==> src/rtl/updown_counter.sv <==
// Up/down modulo counter with prescaled clock enable, optional saturation at the
// bounds, synchronous parallel load, and registered tick / terminal / sticky wrap
// status outputs.
module updown_counter #(
    parameter int unsigned Size     = 5,
    parameter int unsigned Modulus  = 32,
    parameter int unsigned Prescale = 1,
    parameter bit          Saturate = 1'b0
) (
    input  logic            clock,
    input  logic            reset,
    input  logic            enable,
    input  logic            up,
    input  logic            load,
    input  logic [Size-1:0] load_value,
    input  logic            clear_wrap,
    output logic [Size-1:0] count,
    output logic            tick,
    output logic            terminal,
    output logic            wrapped
);

    // A single-stage prescaler still needs a 1-bit register to stay legal.
    localparam int unsigned PsW = (Prescale > 1) ? $clog2(Prescale) : 1;

    localparam logic [PsW-1:0]  PsMax  = PsW'(Prescale - 1);
    localparam logic [Size-1:0] MaxVal = Size'(Modulus - 1);
    localparam logic [Size-1:0] MinVal = '0;

    // Modulus may equal 2**Size, so the load bound needs one extra bit.
    localparam logic [Size:0] LoadLimit = (Size + 1)'(Modulus);

    logic [Size-1:0] count_q, count_d;
    logic [PsW-1:0]  ps_q, ps_d;
    logic            tick_q, tick_d;
    logic            terminal_q, terminal_d;
    logic            wrapped_q, wrapped_d;

    logic            at_max;
    logic            at_min;
    logic            step;
    logic            bound_hit;
    logic [Size-1:0] load_clamped;
    logic [Size-1:0] step_value;

    // Decode the step condition, the bound hit and the candidate next count.
    always_comb begin
        at_max       = (count_q == MaxVal);
        at_min       = (count_q == MinVal);
        step         = enable && (ps_q == PsMax);
        bound_hit    = step && (up ? at_max : at_min);
        load_clamped = ({1'b0, load_value} < LoadLimit) ? load_value : MaxVal;

        step_value = count_q;
        if (up) begin
            if (at_max) begin
                step_value = Saturate ? MaxVal : MinVal;
            end else begin
                step_value = count_q + Size'(1);
            end
        end else begin
            if (at_min) begin
                step_value = Saturate ? MinVal : MaxVal;
            end else begin
                step_value = count_q - Size'(1);
            end
        end
    end

    // Next-state: load outranks stepping; enable low freezes count and prescaler.
    always_comb begin
        count_d    = count_q;
        ps_d       = ps_q;
        tick_d     = 1'b0;
        terminal_d = 1'b0;
        wrapped_d  = wrapped_q;

        if (load) begin
            count_d = load_clamped;
            ps_d    = '0;
        end else begin
            if (enable) begin
                if (step) begin
                    ps_d       = '0;
                    count_d    = step_value;
                    tick_d     = 1'b1;
                    terminal_d = bound_hit;
                end else begin
                    ps_d = ps_q + PsW'(1);
                end
            end
            // A bound hit in the same cycle as clear_wrap keeps the flag set.
            if (bound_hit) begin
                wrapped_d = 1'b1;
            end else if (clear_wrap) begin
                wrapped_d = 1'b0;
            end
        end
    end

    // State registers with synchronous active-high reset.
    always_ff @(posedge clock) begin
        if (reset) begin
            count_q    <= '0;
            ps_q       <= '0;
            tick_q     <= 1'b0;
            terminal_q <= 1'b0;
            wrapped_q  <= 1'b0;
        end else begin
            count_q    <= count_d;
            ps_q       <= ps_d;
            tick_q     <= tick_d;
            terminal_q <= terminal_d;
            wrapped_q  <= wrapped_d;
        end
    end

    assign count    = count_q;
    assign tick     = tick_q;
    assign terminal = terminal_q;
    assign wrapped  = wrapped_q;

endmodule

==> config.mk <==
export PLATFORM = asap7
export DESIGN_NAME = updown_counter
export DESIGN_NICKNAME = d
export VERILOG_FILES = /design/src/rtl/updown_counter.sv
export SDC_FILE = /design/constraint.sdc
export NUM_CORES = 1
export LEC_CHECK = 0
export BUFFER_PORTS_ARGS = -buffer_cell BUFx2_ASAP7_75t_R
export CORE_AREA = 3 3 7.1 7.3
export CORNER = BC
export DETAILED_ROUTE_END_ITERATION = 7
export DIE_AREA = 0 0 10.1 10.3
export GPL_TIMING_DRIVEN = 1
export PLACE_DENSITY = 0.79
export SYNTH_ARGS = -nofsm -noshare
export SYNTH_HDL_FRONTEND = slang
export SYNTH_SLANG_ARGS = --single-unit
==> constraint.sdc <==
# times in ps, capacitances in fF
create_clock -name clock -period 185 [get_ports clock]
set_input_delay 9.25 -clock clock [delete_from_list [all_inputs] [get_ports clock]]
set_output_delay 9.25 -clock clock [all_outputs]
set_load 1 [all_outputs]
==> results.md, run 1 <==
* RSZ-0062 raised after global routing: no
* Filler cells at 87
* Crit-path max cell delay at 55 ps
* Fin Clk Skew at 1.58 ps
* Vias/cell at between 5 and 6
* Power Density at 18,600 mW/mm2
* Synth top cells by count: 9 x DFFHQNx1, 8 x INVx1, 7 x AND2x2
* Reg2Reg Launch Point: count[0]$_SDFFE_PP0P_
* CTS tree: built
* PortBufs at 18
* Setup TNS at 0 ps
* Initial Utilization at 46.5%
* Levels on crit path at 5
* Count leader, synth: DFFHQNx1
* Core ar. at ~16 um2
* Cell depth of the worst hold path at 3
* Vias in the first global route at 578
* Largest family of logic cells by synthesized area: simple AND/OR/NAND/NOR gates
* Fmax achieved at roughly 6500 MHz
* Antenna Cells at 0
* CP top delay family: flip-flops
* Synthesis Warnings at 1
* Number of synthesized register bits at 9
* Share of layout cells above drive strength 1 at 58.8%
* Crit path time final at ~150 ps
* Required time worst endpoint at 208 ps
* Row Count at 15
* Final Wtd Congestion at 0.487
* Max Root-Sink Buffers at 2
* Simple-gate share of the synthesized area at 28.9%
* Synth area leaders: DFFHQNx1 34%, AND2x2 8.0%, XNOR2x2 6.3%
* Peak supply drop at ~3.8 mV
* Max-cap violations at 0
* Post-synth top area share at 34.4%
* Slew HR at a little under nine tenths
* P_leak at 6.42 nW
* Xor/xnor share of the synthesized area at 13.0%
* Antenna-violating nets left at 0
* Die height at between 10 and 15 um
* R2r setup slk at 32 ps
* CTS Root Cell: BUFx2
* Clock Pin Slew Worst Setup and Hold Paths at approximately 14 ps
* Detailed-router iteration count before antenna repair at 2
* Hold endpoint: wrapped$_SDFFE_PP0P_
* Slew Limit Fails at 0
* Vias at 580
* Post-synth ARST share at 0%
* Worst Tran Pin Value at 47.2 ps
* Hold Fails Final Rpt at 0
* TritonCTS Sinks at 9
* Final worst-path cycle share at between 80% and 90%
* Final WL at 177 um
* # nets final at 97
* RR Endpoint: count[4]$_SDFFE_PP0P_
* # DRC at 0
* Gate Count Post-Synth at 61
* Seq/Total Area, Yosys at 34.4%
* Largest net degree at the start of global routing at 10
* Syn Area/Cell at roughly 0.13 um2
* Setup violators final at 0
* Chip Width at 10.1 um
* Cell Chain, Critical Path: INVx3, AND5x2, OA21x2, XNOR2x1, OA211x2
* Outcome: complete, no violations
* First-pass GRT wire length at 285 um
* Critical path launch point type: flip-flop
* I/O pin cnt at 19
* CTS H-Tree Depth at 1
* Hold_sp: clear_wrap
* Crit path max fanout at 6
* Area of the multi-input gates at 4.24 um2
* Worst skew pair latency at 29 ps
* Synth unique cells at 23
* Crit path kind: reg -> reg
* Critical Path AT at 177 ps
* DRT iter0 DRCs at 19
* Routed WL per cell at 1.54 um
* Compound-Gate Fraction of Synth Area at 13.8%
* Main flop type after synthesis: DFFHQNx1
* HPWL after DPL at approximately 150 um
* TritonCTS Buffers at 3
* Largest area contributor in the netlist: DFFHQNx1
* Tightest hold margin at 1.18 ps
* Worst setup EP type: flip-flop
* Mapped Nets at 72
* Register area at 2.62 um2
* GR Overflow Total at 0
* Worst Setup SP: count[0]$_SDFFE_PP0P_
* Die ar. at ~100 um2
* Layout area overhead at 34.4%
* Adder-Cell Fraction of Synth Area at 0%
* Syn Std Cell Area at 7.63 um2
* Worst Hold Class: in -> reg
* Slowest CP cell: DFFHQNx1
* GRT Total Usage at 2.27%
* WP buf/inv at 1
* Worst-case reg-to-reg path depth at 5
==> state kept, by name, indices dropped and copies added, names as in the netlist <==
| register | count |
|---|---|
| count | 5 |
| ps_q | 1 |
| terminal | 1 |
| tick | 1 |
| wrapped | 1 |
==> tightest hold or removal path, delay by kind of cell <==
kind	cells	cell delay, ps
AO/OA/AOI/OAI	1	17
AND/OR/NAND/NOR	1	5
buffers and inverters	1	10
==> power breakdown <==
| part | switching (mW) | leakage [nW] | internal, mW |
|---|---|---|---|
| combinational | 0.0197 | 4.78 | 0.0301 |
| sequential | 0.00643 | 1.46 | 0.0785 |
| clock | 0.0271 | 0.174 | 0.0286 |
| total | 0.0532 | 6.42 | 0.137 |
==> metal layers <==
metal	GRT usage, %	up-vias	wire (um)
M2	4.09	295	63
M4	2.20	12	26
M6	0	0	0
M7	0	-	0
M1	-	244	-
M3	3.83	29	75
M5	1.18	0	10
==> what timing repair did <==
| item | CTS | global route |
|---|---|---|
| hold buffers | 3 | 0 |
| resized for setup | 0 | 0 |
| hold endpoints to repair | 2 | 0 |
| setup buffers | 0 | 0 |
==> stage by stage <==
step	instance area (um2)	power [mW]	util (%)	worst slack (ps)	std cells
after floorplan	7.63	0.123	-	30.5	61
final	10.2	0.190	62.5	31.7	115
after global placement	9.74	0.136	59.4	28.4	108
after CTS	10.2	0.191	62.5	31.8	115
after global routing	10.2	0.196	62.5	28.8	115
after detailed placement	9.74	0.136	59.4	26.8	108
==> area by class of cell <==
| class | count | share of cell area (%) |
|---|---|---|
| inverter | 13 | 6.69 |
| multi-input combinational | 38 | 41.4 |
| clock buffer | 4 | 2.84 |
| sequential | 9 | 25.6 |
| tap | 30 | 8.53 |
| timing repair buffer | 21 | 14.9 |
==> how the worst max path moves through the flow <==
stage,endpoint,slack (ps)
6_report,count[4]$_SDFFE_PP0P_,32
5_1_grt,count[4]$_SDFFE_PP0P_,29
4_1_cts,count[4]$_SDFFE_PP0P_,32
3_5_place_dp,count[4]$_SDFFE_PP0P_,27
3_3_place_gp,count[4]$_SDFFE_PP0P_,28
2_1_floorplan,count[4]$_SDFFE_PP0P_,30
==> layout by cell type, fill, tap and decap left out <==
cell type   n
INVx1       8
AO32x1      1
AND2x2      7
XNOR2x2     3
OR4x1       1
AND5x2      1
AO21x1      3
OA21x2      2
OAI21x1     1
INVx3       3
XOR2x2      1
NOR2x1      1
DFFHQNx1    9
BUFx2      25
OA211x2     3
OR3x1       3
INVx2       2
NAND2x1     2
AND3x1      1
AND5x1      1
XNOR2x1     2
OR2x2       3
AND4x1      2
==> kinds of logic (layout without fill, tap and decap cells) <==
| group | after synthesis | after routing |
|---|---|---|
| AOI/OAI and AO/OA | 10 | 10 |
| DFF | 9 | 9 |
| xor gates and xnor gates | 6 | 6 |
| and+or+nand+nor | 22 | 22 |
| buffers and inverters | 14 | 38 |
No activity file was read; power rests on OpenSTA's default activity.
==> run 2, diff against run 1 <==
--- a/config.mk
+++ b/config.mk
@@ -6,10 +6,10 @@
 export NUM_CORES = 1
 export LEC_CHECK = 0
 export BUFFER_PORTS_ARGS = -buffer_cell BUFx2_ASAP7_75t_R
-export CORE_AREA = 3 3 7.1 7.3
+export CORE_MARGIN = 3
+export CORE_UTILIZATION = 44
 export CORNER = BC
 export DETAILED_ROUTE_END_ITERATION = 7
-export DIE_AREA = 0 0 10.1 10.3
 export GPL_TIMING_DRIVEN = 1
 export PLACE_DENSITY = 0.79
 export SYNTH_ARGS = -nofsm -noshare
==> constraint.sdc (replaced) <==
# times in ps, capacitances in fF
create_clock -name clock -period 140 [get_ports clock]
set_input_delay 7 -clock clock [delete_from_list [all_inputs] [get_ports clock]]
set_output_delay 7 -clock clock [all_outputs]
set_load 1 [all_outputs]
==> run 2 against run 1 <==
  * The run now ends with setup timing unresolved
  * Wire length is 2.8% lower
  * Sequential share of layout area is 0.77 points lower
  * Combinational power is 48% higher
  * Clock skew is 0.19 ps higher
  * Non-clock buffer count is 6 higher
  * Power is 36% higher
  * Die area is 0.73% lower
  * Highest routed layer unchanged
  * Utilization is 6.8 points higher
==> results.md, run 2 (synthesis gave the netlist of run 1 again) <==
* Outcome: finished with violations
* Failing checks: setup timing
* Cell Chain, Critical Path: INVx3, AND5x2, OA21x2, XNOR2x1, OA211x2
* R2r setup slk at -10 ps
* # placed instances at 109
* Setup violators final at 4
* Slew Limit Fails at 0
* Final WL at 172 um
* CTS H-Tree Depth at 1
* Most frequent cells in the layout: 26 x BUFx2, 8 x INVx1, 7 x AND2x2, 6 x DFFHQNx1, 5 x BUFx3
* I/O pin cnt at 19
* Worst Tran Pin Value at 32.3 ps
* PortBufs at 18
* Crit path kind: reg -> reg
* Crit path time final at 150 ps
* Top sig layer: M5
* # DRC at 0
* Vias/cell at a little over 5
* TritonCTS Buffers at 3
* Hold Fails Final Rpt at 0
* DRT iter0 DRCs at 2
* Cell depth of the worst hold path at 4
* Worst Hold Class: in -> reg
* First-pass GRT wire length at 268 um
* P_leak at 7.05 nW
* NetSw at 0.0712 mW
* GRT Total Usage at 2.16%
* Slew HR at 89.9%
* CTS Root Cell: BUFx2
* Int Pwr at 0.188 mW
* Hold_sp: load_value[2]
* Commonest non-fill, non-tap cell in the layout: BUFx2
* Clock Pin Slew Worst Setup and Hold Paths at 14 ps
* Fin Clk Skew at approximately 1.8 ps
* Reg2Reg Launch Point: count[2]$_SDFFE_PP0P_
* Clk network pwr share at 28.3%
* Layout area overhead at 40.9%
* Crit path max fanout at 4
* M4 wire len at 25 um
* Final Wtd Congestion at approximately 0.48
* Largest net degree at the start of global routing at 10
* Switching portion of total power at 27.5%
* # nets final at ~100
* HPWL after DPL at ~150 um
* TritonCTS Sinks at 9
* Vias in the first global route at 637
* Hold endpoint: count[2]$_SDFFE_PP0P_
* Final Non-Filler Cells at 119
* Chip Width at slightly above 10 um
* Sequential power share at 43.2%
* Antenna-violating nets left at 0
* Detailed-router iteration count before antenna repair at 2
* Finished Core Util at 69.3%
* Row Count at 14
* Worst setup EP type: flip-flop
* RR Endpoint: count[4]$_SDFFE_PP0P_
* WL M2 at 48 um
* Final worst-path cycle share at 107%
* Peak supply drop at slightly above 5 mV
* Max-cap violations at 0
* Vias at 601
* Critical Path AT at 172 ps
* Antenna Cells at 0
* Core ar. at 15.5 um2
* Setup slack after layout at -10.4 ps
* GR Overflow Total at 0
* Logic gate share of total power at about 28%
* CTS tree: built
* Slowest CP cell: DFFHQNx2
* Required time worst endpoint at roughly 160 ps
* Die height at ~10 um
* Power Density at roughly 24,000 mW/mm2
* Die ar. at 103 um2
* Fmax achieved at around 6600 MHz
* RSZ-0062 raised after global routing: yes
* Filler cells at 81
* Max reg flops at 5
* M3 wire length at 77 um
* Routed WL per cell at 1.45 um
* Critical path launch point type: flip-flop
* Share of layout cells above drive strength 1 at 64.8%
* Max Root-Sink Buffers at 2
* Crit-path max cell delay at 49 ps
* Initial Utilization at about half
* Worst-case reg-to-reg path depth at 5
* Worst skew pair latency at 29 ps
[run 2: changes by cell type in the layout (fill, tap and decap cells not counted)]
cell and delta:
BUFx3 +5, DFFHQNx1 -3, DFFHQNx2 +3, BUFx2 +1
[run 2: how the worst max path moves through the flow]
stage	startpoint	endpoint	slack (ps)	depth (start not counted)
2_1_floorplan	count[2]$_SDFFE_PP0P_	count[4]$_SDFFE_PP0P_	-13	5
3_5_place_dp	count[0]$_SDFFE_PP0P_	count[4]$_SDFFE_PP0P_	-15	5
4_1_cts	count[2]$_SDFFE_PP0P_	count[4]$_SDFFE_PP0P_	-9	5
3_3_place_gp	count[1]$_SDFFE_PP0P_	count[4]$_SDFFE_PP0P_	-12	5
5_1_grt	count[2]$_SDFFE_PP0P_	count[4]$_SDFFE_PP0P_	-14	5
6_report	count[2]$_SDFFE_PP0P_	count[4]$_SDFFE_PP0P_	-10	5
[run 2: final cells by class]
cell class | instances | area [um2] | share of cell area [%]
Inverter | 13 | 0.685 | 6.38
Tap cell | 28 | 0.816 | 7.60
Sequential cell | 9 | 2.67 | 24.8
Multi-Input combinational cell | 38 | 4.24 | 39.5
Clock buffer | 4 | 0.292 | 2.71
Timing Repair Buffer | 27 | 2.04 | 19.0
[run 2: critical path: cells and delay by family, from the launching register on]
kind | cells | cell delay (ps)
DFF | 1 | 49
AOI/OAI and AO/OA | 2 | 38
and+or+nand+nor | 1 | 29
xor gates and xnor gates | 1 | 16
buffers and inverters | 1 | 10
[run 2: power groups by stage]
stage	registers (mW)	clock network [mW]	logic, mW
6_report	0.112	0.0733	0.0738
5_1_grt	0.112	0.0783	0.0773
4_1_cts	0.112	0.0736	0.0729
3_5_place_dp	0.115	0	0.0695
3_3_place_gp	0.115	0	0.0692
2_1_floorplan	0.115	0	0.0479
[run 2: repair_timing]
| item | 4_1_cts | 5_1_grt |
|---|---|---|
| gates resized for setup | 0 | 0 |
| pin swaps | 2 | 0 |
| endpoints found under the hold margin | 4 | 0 |
| setup endpoints to repair | 3 | 5 |
| setup buffers | 1 | 1 |
| hold buffers | 4 | 0 |
[run 2: layer usage]
layer | up-vias | track usage (%)
M1 | 256 | -
M5 | 0 | 1.76
M2 | 295 | 3.25
M7 | - | 0
M3 | 34 | 3.75
M4 | 16 | 2.11
M6 | 0 | 0
[run 2: per-stage QoR]
| step | power, mW | area [um2] | hold slack, ps | worst slack, ps | TNS (ps) |
|---|---|---|---|---|---|
| after floorplan | 0.163 | 7.67 | 10.7 | -12.9 | -28.0 |
| after global placement | 0.184 | 9.99 | 23.4 | -12.4 | -35.6 |
| after detailed placement | 0.185 | 9.99 | 23.4 | -14.9 | -39.1 |
| after CTS | 0.259 | 10.7 | 3.45 | -9.43 | -22.3 |
| after global routing | 0.268 | 10.7 | 3.79 | -13.5 | -37.3 |
| final | 0.259 | 10.7 | 3.37 | -10.4 | -25.7 |
